**config.mk**
```make
export PLATFORM = asap7
export DESIGN_NAME = multi_ring_osc_flat
export DESIGN_NICKNAME = d
export VERILOG_FILES = /design/src/rtl/multi_ring_osc_if.sv /design/src/rtl/multi_ring_osc.sv /design/src/flat_wrapper.sv
export SDC_FILE = /design/constraint.sdc
export NUM_CORES = 1
export LEC_CHECK = 0
export BUFFER_PORTS_ARGS = -buffer_cell BUFx2_ASAP7_75t_R
export CAP_MARGIN = 10
export CORE_ASPECT_RATIO = 1.2
export CORE_MARGIN = 1
export CORE_UTILIZATION = 35
export CORNER = TC
export CTS_BUF_LIST = BUFx2_ASAP7_75t_R
export CTS_CLUSTER_SIZE = 30
export DETAILED_ROUTE_END_ITERATION = 7
export GPL_TIMING_DRIVEN = 0
export PLACE_DENSITY = 0.49
export SLEW_MARGIN = 10
export SYNTH_ARGS = -nofsm -noshare
export SYNTH_HDL_FRONTEND = slang
export SYNTH_SLANG_ARGS = --single-unit
```
**constraint.sdc**
```tcl
# times in ps, capacitances in fF
create_clock -name clk -period 1620 [get_ports clk]
set_input_delay 81 -clock clk [delete_from_list [all_inputs] [get_ports clk]]
set_output_delay 81 -clock clk [all_outputs]
set_load 1 [all_outputs]
```
**src/rtl/multi_ring_osc_if.sv**
```systemverilog
// Bundle of configuration, control and status signals for multi_ring_osc.
//   master: drives cfg_we/cfg_ch/cfg_half/cfg_burst, start, stop;
//           observes out, busy, done
//   slave : the oscillator block itself
interface multi_ring_osc_if #(
  parameter int unsigned NUM_CH  = 4,
  parameter int unsigned CNT_W   = 16,
  parameter int unsigned BURST_W = 8,
  parameter int unsigned CH_W    = 2
);
  logic               cfg_we;
  logic [CH_W-1:0]    cfg_ch;
  logic [CNT_W-1:0]   cfg_half;
  logic [BURST_W-1:0] cfg_burst;
  logic [NUM_CH-1:0]  start;
  logic [NUM_CH-1:0]  stop;
  logic [NUM_CH-1:0]  out;
  logic [NUM_CH-1:0]  busy;
  logic [NUM_CH-1:0]  done;

  modport master (
    output cfg_we, cfg_ch, cfg_half, cfg_burst, start, stop,
    input  out, busy, done
  );

  modport slave (
    input  cfg_we, cfg_ch, cfg_half, cfg_burst, start, stop,
    output out, busy, done
  );
endinterface

```
**src/rtl/multi_ring_osc.sv**
```systemverilog
// Bank of NUM_CH independent programmable square-wave generators.
// Each channel holds a half-period and a burst length. A start launches a run
// that emits high/low phases of half_l cycles each; with a non-zero burst the
// run ends after burst_l high pulses and pulses done, otherwise it free-runs
// until stop.
// Ports:
//   clk  - system clock, rising edge
//   rst  - asynchronous active-high reset
//   bus  - multi_ring_osc_if.slave: cfg write port, start/stop requests,
//          out/busy/done status per channel
module multi_ring_osc #(
  parameter int unsigned NUM_CH  = 4,
  parameter int unsigned CNT_W   = 16,
  parameter int unsigned BURST_W = 8,
  parameter int unsigned CH_W    = 2
) (
  input logic                  clk,
  input logic                  rst,
  multi_ring_osc_if.slave      bus
);

  typedef enum logic [0:0] {StIdle, StRun} state_e;

  logic [NUM_CH-1:0] out_vec;
  logic [NUM_CH-1:0] busy_vec;
  logic [NUM_CH-1:0] done_vec;

  for (genvar c = 0; c < NUM_CH; c++) begin : g_ch
    state_e             state_q, state_d;
    logic [CNT_W-1:0]   cnt_q, cnt_d;
    logic [CNT_W-1:0]   half_l_q, half_l_d;
    logic [BURST_W-1:0] per_q, per_d;
    logic [BURST_W-1:0] burst_l_q, burst_l_d;
    logic               out_q, out_d;
    logic               done_q, done_d;
    logic [CNT_W-1:0]   half_cfg_q;
    logic [BURST_W-1:0] burst_cfg_q;
    logic [BURST_W-1:0] per_inc;
    logic               cfg_hit;

    // Channel indices outside the bank never match, so such writes are dropped.
    assign cfg_hit = bus.cfg_we && (bus.cfg_ch == CH_W'(c));
    assign per_inc = per_q + BURST_W'(1);

    // Config registers are independent of the run state; a running channel
    // keeps its latched half_l/burst_l copies.
    always_ff @(posedge clk or posedge rst) begin
      if (rst) begin
        half_cfg_q  <= CNT_W'(1);
        burst_cfg_q <= '0;
      end else if (cfg_hit) begin
        half_cfg_q  <= bus.cfg_half;
        burst_cfg_q <= bus.cfg_burst;
      end
    end

    always_ff @(posedge clk or posedge rst) begin
      if (rst) begin
        state_q   <= StIdle;
        cnt_q     <= '0;
        half_l_q  <= CNT_W'(1);
        per_q     <= '0;
        burst_l_q <= '0;
        out_q     <= 1'b0;
        done_q    <= 1'b0;
      end else begin
        state_q   <= state_d;
        cnt_q     <= cnt_d;
        half_l_q  <= half_l_d;
        per_q     <= per_d;
        burst_l_q <= burst_l_d;
        out_q     <= out_d;
        done_q    <= done_d;
      end
    end

    always_comb begin
      state_d   = state_q;
      cnt_d     = cnt_q;
      half_l_d  = half_l_q;
      per_d     = per_q;
      burst_l_d = burst_l_q;
      out_d     = out_q;
      done_d    = 1'b0;
      unique case (state_q)
        StIdle: begin
          // stop has priority over a simultaneous start
          if (bus.start[c] && !bus.stop[c]) begin
            state_d   = StRun;
            out_d     = 1'b1;
            cnt_d     = '0;
            per_d     = '0;
            half_l_d  = (half_cfg_q == '0) ? CNT_W'(1) : half_cfg_q;
            burst_l_d = burst_cfg_q;
          end
        end
        StRun: begin
          if (bus.stop[c]) begin
            state_d = StIdle;
            out_d   = 1'b0;
            cnt_d   = '0;
            per_d   = '0;
          end else if (cnt_q == half_l_q - CNT_W'(1)) begin
            cnt_d = '0;
            if (out_q) begin
              out_d = 1'b0;
            end else if ((burst_l_q != '0) && (per_inc == burst_l_q)) begin
              // This rising edge would start pulse burst_l+1: end the burst.
              state_d = StIdle;
              out_d   = 1'b0;
              per_d   = '0;
              done_d  = 1'b1;
            end else begin
              out_d = 1'b1;
              per_d = per_inc;
            end
          end else begin
            cnt_d = cnt_q + CNT_W'(1);
          end
        end
        default: state_d = StIdle;
      endcase
    end

    assign out_vec[c]  = out_q;
    assign busy_vec[c] = (state_q == StRun);
    assign done_vec[c] = done_q;
  end

  assign bus.out  = out_vec;
  assign bus.busy = busy_vec;
  assign bus.done = done_vec;

endmodule

```
**src/flat_wrapper.sv**
```systemverilog
// flat-port wrapper written by rule: the top's interface ports become plain ports
module multi_ring_osc_flat 
#(
  parameter int unsigned NUM_CH  = 4,
  parameter int unsigned CNT_W   = 16,
  parameter int unsigned BURST_W = 8,
  parameter int unsigned CH_W    = 2
)
  (clk, rst, bus_cfg_we, bus_cfg_ch, bus_cfg_half, bus_cfg_burst, bus_start, bus_stop, bus_out, bus_busy, bus_done);
  multi_ring_osc_if #(.NUM_CH(NUM_CH), .CNT_W(CNT_W), .BURST_W(BURST_W), .CH_W(CH_W)) bus_i ();
  input logic clk;
  input logic rst;
  input wire logic [$bits(bus_i.cfg_we)-1:0] bus_cfg_we;
  input wire logic [$bits(bus_i.cfg_ch)-1:0] bus_cfg_ch;
  input wire logic [$bits(bus_i.cfg_half)-1:0] bus_cfg_half;
  input wire logic [$bits(bus_i.cfg_burst)-1:0] bus_cfg_burst;
  input wire logic [$bits(bus_i.start)-1:0] bus_start;
  input wire logic [$bits(bus_i.stop)-1:0] bus_stop;
  output wire logic [$bits(bus_i.out)-1:0] bus_out;
  output wire logic [$bits(bus_i.busy)-1:0] bus_busy;
  output wire logic [$bits(bus_i.done)-1:0] bus_done;
  assign bus_i.cfg_we = bus_cfg_we;
  assign bus_i.cfg_ch = bus_cfg_ch;
  assign bus_i.cfg_half = bus_cfg_half;
  assign bus_i.cfg_burst = bus_cfg_burst;
  assign bus_i.start = bus_start;
  assign bus_i.stop = bus_stop;
  assign bus_out = bus_i.out;
  assign bus_busy = bus_i.busy;
  assign bus_done = bus_i.done;
  multi_ring_osc #(.NUM_CH(NUM_CH), .CNT_W(CNT_W), .BURST_W(BURST_W), .CH_W(CH_W)) u_core (.clk(clk), .rst(rst), .bus(bus_i));
endmodule
```
After elaboration in Yosys (flattened, before gate mapping):

Cells that the tools add are included.

* add/sub/neg operators: 12
* eq/ne operators: 23
* muxes and demuxes: 108
* bitwise operators: 4
* reduce and logical (&&, ||, !) cells: 37

Operator list (count)
* 2-to-1 mux 16 bit: 16
* 2-to-1 mux 8 bit: 20
* case mux 16 bit (2 select lines): 4
* adder 16 x 1 -> 16 bit, second input constant: 4
* == test 16 bit: 4
* zero test 16 bit: 4
* case mux 8 bit (2 select lines): 4
* subtractor 16 x 1 -> 16 bit, second input constant: 4
* 2-to-1 mux 1 bit: 56
* adder 8 x 1 -> 8 bit, second input constant: 4
* == test 8 bit: 4
* nonzero test 8 bit: 4
* != test 3 bit, second input constant: 8
* case mux 1 bit (2 select lines): 8
* AND reduction 2 bit: 8
* logical AND 1 bit: 12
* AND reduction 3 bit: 4
* != test 2 x 1 -> 1 bit, second input constant: 4
* == test 2 bit, second input constant: 2
* zero test 1 bit: 4
* inverter 1 bit: 4
* == test 2 x 1 -> 1 bit, second input constant: 1
* zero test 2 bit: 1

* bits in registers: 300
* input bits: 37
* output and inout bits: 12
* word-level logic and storage cells: 220

Depth between registers and ports, before layout:

* depth after elaboration: 8
* mapped depth: 10
* depth with buffers taken out: 8

Least setup slack after synthesis:

No wires, ideal clock.

* kind: register -> register
* start point: register u_core.g_ch[1].half_l_q[1]
* end point: register u_core.g_ch[1].per_q[0]
* setup time: 18.9 ps
* arrival: 389.7 ps
* required time: 1601.1 ps
* path slack: 1211.4 ps
* cell stages (with the launch flop): 10
* path buffers: 1
* clock period less this slack: 408.6 ps
* path through: DFFASRHQNx1 -> AND5x2 -> AND3x1 -> AND5x1 -> XNOR2x2 -> OR5x1 -> OR2x2 -> BUFx3 -> NOR3x1 -> OA21x2

* cells in the longest elaborated chain, start to end: 4

RTL lines
* from (decl): RTL line multi_ring_osc.sv:31 `logic [CNT_W-1:0] half_l_q, half_l_d;`
* from (signal assigned): RTL line multi_ring_osc.sv:69 `half_l_q <= half_l_d;`
* subtractor 16 x 1 -> 16 bit: RTL line multi_ring_osc.sv:103 `end else if (cnt_q == half_l_q - CNT_W'(1)) begin`
* == test 16 bit: RTL line multi_ring_osc.sv:103
* != test 3 bit (no line)
* AND reduction 3 bit (no line)
* to (signal assigned): RTL line multi_ring_osc.sv:70 `per_q <= per_d;`
* to (decl): RTL line multi_ring_osc.sv:32 `logic [BURST_W-1:0] per_q, per_d;`

No other way between the ends.
A chain may end at the register's enable or synchronous reset.

Worst setup path in the final report:

* start point: register u_core.g_ch[2].half_l_q[2]
* end point: register u_core.g_ch[2].cnt_q[2]

* cells in the longest elaborated chain, start to end: 5

RTL lines
* from (decl): RTL line multi_ring_osc.sv:31
* from (signal assigned): RTL line multi_ring_osc.sv:69
* subtractor 16 x 1 -> 16 bit: RTL line multi_ring_osc.sv:103
* == test 16 bit: RTL line multi_ring_osc.sv:103
* 2-to-1 mux 16 bit: RTL line multi_ring_osc.sv:103
* 2-to-1 mux 16 bit: RTL line multi_ring_osc.sv:98 `if (bus.stop[c]) begin`
* case mux 16 bit (2 select lines): RTL line multi_ring_osc.sv:85 `unique case (state_q)`
* to (signal assigned): RTL line multi_ring_osc.sv:68 `cnt_q <= cnt_d;`
* to (decl): RTL line multi_ring_osc.sv:30 `logic [CNT_W-1:0] cnt_q, cnt_d;`

No other way between the ends.

==> results.json <==
{
  "synth_largest_area_cell": "DFFASRHQNx1",
  "syn_to_final_growth_pct": 13.9,
  "ioPinCount": 49,
  "ys_seq_area_share_pct": 44.9,
  "crit_path_cell_trace": "AND5x2, AND3x1, XNOR2x2, OA211x2, NAND3x1, OA31x2, OR2x2, BUFx3, AND3x1",
  "dp_hpwl_um": 3970,
  "diodes": 0,
  "std_cell_rows": 108,
  "hold_class": "in2reg",
  "die_h_um": 31.5,
  "async_flop_share_pct": 100,
  "cp-start-kind": "flip-flop",
  "instances_no_fill": 2391,
  "syn_inst": 1687,
  "slew_viol_final": 0,
  "grt_max_degree": 53,
  "cp_max_fo": 10,
  "worst_pin_slew_ps": 101,
  "dr.pass1.iters": 6,
  "period_share_pct": 27.8,
  "grt_usage_pct": 7.69,
  "synth_area_um2": 253,
  "via_per_inst": 7.07,
  "setup_viol": 0,
  "drtIter0Drc": 275,
  "power_density_nw_per_um2": 1880,
  "crit_family": "simple AND/OR/NAND/NOR gates",
  "cts.sinks": 300,
  "top_layer": "M5",
  "dpl_cell_area_um2": 279,
  "cts_tree": "done",
  "wl_per_cell_um": 2.23,
  "arrival_ps": 542,
  "crit_buf_inv": 1,
  "design_area_um2": 288,
  "rsz0062_at_grt": "no",
  "grt_pass1_wl_um": 8350,
  "core_um2": 715,
  "cts_root_buf": "BUFx2",
  "status": "completed",
  "max_stage_delay_ps": 87,
  "wl_m4_um": 268,
  "nets": 2171,
  "drt-total-wl_um": 5340,
  "synth_top_area_share_pct": 44.9,
  "ctsResizeCount": 0,
  "cts.reportedPaths.clkPinSlew_ps": 29,
  "yosysMostFrequentCell": "DFFASRHQNx1",
  "max_freq_mhz": 2220,
  "synth_area_leaders": "DFFASRHQNx1 (45%), NAND2x1 (6.2%), OA21x2 (5.8%)",
  "dieArea_um2": 836,
  "vias": 16900,
  "skew_ps": 10.7,
  "grt_overflow_total": 0,
  "ys.flop_type": "DFFASRHQNx1",
  "finalCriticalPeriod_ps": 451,
  "htree_levels": 2,
  "insertion_delay_ps": 111,
  "numCtsBuffers": 55,
  "slowest_stage": "DFFASRHQNx1",
  "io_buffer_count": 48,
  "wl_m3_um": 2710,
  "ant_nets": 0,
  "clockBufferDepth": 3,
  "syn_avg_cell_area_um2": 0.150,
  "drv_cap": 0,
  "synth.distinct_cells": 47,
  "numPlacedInstances": 2256,
  "layout-drive-gt1-share_pct": 35.2,
  "yosysWarningCount": 1,
  "rrSetupSlack_ps": 1169,
  "fill_cells": 3602,
  "worstSetupPathType": "reg2reg",
  "start_util_pct": 35.4,
  "grt_pass1_vias": 15400,
  "yosys-top-cells-count": "DFFASRHQNx1 (300), NAND2x1 (179), OA21x2 (143)",
  "timing.final.hold_violations": 0,
  "die_width_um": 26.6,
  "required_ps": 1711,
  "crit_top_cell": "AND3x1",
  "leakage_uw": 0.205,
  "slew_headroom_pct": 68.5,
  "drt-m2-wl_um": 2220,
  "ys_ff_latch": 300,
  "drc": 0,
  "cp-end-kind": "flip-flop",
  "peakVddDrop_mv": 0.605,
  "place.gp.congestion": 0.536
}
## cell type report
| class | count | area (um2) | area share [%] |
|---|---|---|---|
| multi-input cells | 1195 | 128 | 44.5 |
| flip-flops and latches | 300 | 114 | 39.4 |
| tie cells | 300 | 13.1 | 4.55 |
| repair buffers | 91 | 8.82 | 3.06 |
| plain buffers | 87 | 6.60 | 2.29 |
| well taps | 216 | 6.30 | 2.18 |
| clock buffers | 81 | 5.90 | 2.05 |
| inverters | 104 | 4.59 | 1.59 |
| clock inverters | 17 | 0.991 | 0.344 |
## placed cells by master, fill, tap and decap left out, types with 6 or more instances in the layout
master,synthesis,routed
OR4x1,16,16
XOR2x2,56,56
OA21x2,143,143
AND4x1,43,43
BUFx24,0,6
AND3x1,108,108
NOR3x1,10,10
BUFx3,10,10
AOI21x1,91,91
OA211x2,8,8
NOR2x1,43,43
BUFx2,75,241
OR3x1,63,63
DFFASRHQNx1,300,300
OR2x2,40,40
NAND3x1,12,12
AND5x1,28,28
OAI21x1,20,20
AO21x1,44,44
XNOR2x2,87,87
AO32x1,16,16
AO221x1,10,10
AND2x2,130,130
OR5x1,11,11
INVx2,0,17
TIEHIx1,1,300
NAND2x1,179,179
INVx1,104,103
## worst paths after layout
path,start,cells after the start,end
worst max-delay path,u_core.g_ch[2].half_l_q[2],9,u_core.g_ch[2].cnt_q[2]
worst min-delay path,bus_cfg_burst[4],3,u_core.g_ch[0].burst_cfg_q[4]
worst max register to register,u_core.g_ch[2].half_l_q[2],9,u_core.g_ch[2].cnt_q[2]
worst min register to register,u_core.g_ch[0].burst_l_q[0],1,u_core.g_ch[0].burst_l_q[0]
max in group asynchronous,rst,9,u_core.g_ch[1].half_cfg_q[0]
min in group asynchronous,rst,5,u_core.g_ch[2].half_l_q[6]
## power by group
| group | switching, uW | internal, uW |
|---|---|---|
| combinational | 69.7 | 82.6 |
| sequential | 37.9 | 217 |
| clock | 84.7 | 51.5 |
| total | 192 | 351 |
## sequential cells by signal, indices dropped and copies added (netlist names)
name	cells
u_core.g_ch.cnt_q	64
u_core.g_ch.half_cfg_q	64
u_core.g_ch.half_l_q	64
u_core.g_ch.burst_cfg_q	32
u_core.g_ch.burst_l_q	32
u_core.g_ch.per_q	32
u_core.g_ch.done_q	4
u_core.g_ch.out_q	4
u_core.g_ch.state_q	4
## worst reg2reg max path, delay by kind of cell, from the launching register on
family	cells	stage delay, ps
DFF	1	87
buffers and inverters	1	30
xor gates and xnor gates	1	36
and+or+nand+nor	5	193
AOI/OAI and AO/OA	2	86
## through the flow
stage               total power (uW)  util (%)  hold WS [ps]  setup TNS (ps)  setup WS [ps]
finish                           543      40.3          20.4               0           1169
global route                     568      40.3         0.134               0           1156
CTS                              548      40.2         0.271               0           1171
detailed placement               411      39.0          62.3               0           1178
global placement                 412      38.6          62.4            -150          -38.2
floorplan                        389         -          58.1               0            389
## cells by family after synthesis
group                  count (synthesis)  share of synthesized area (%)
AO/OA/AOI/OAI                        356                           15.7
XOR/XNOR                             146                           9.26
buffers and inverters                191                           4.40
flip-flops                           300                           44.9
other                                  1                         0.0173
AND/OR/NAND/NOR                      693                           25.7
## repair_timing
action / CTS / global route
hold buffers: 28 / 9
hold endpoints to repair: 126 / 18
setup buffers: 0 / 0
## routing by layer
layer	global-route usage, %	vias to the layer above
M1	-	6389
M2	18.4	9857
M3	15.9	557
M4	1.52	112
M5	1.69	0
M6	0	0
M7	0	-
Note: power is estimated with default switching activity, not from simulation.
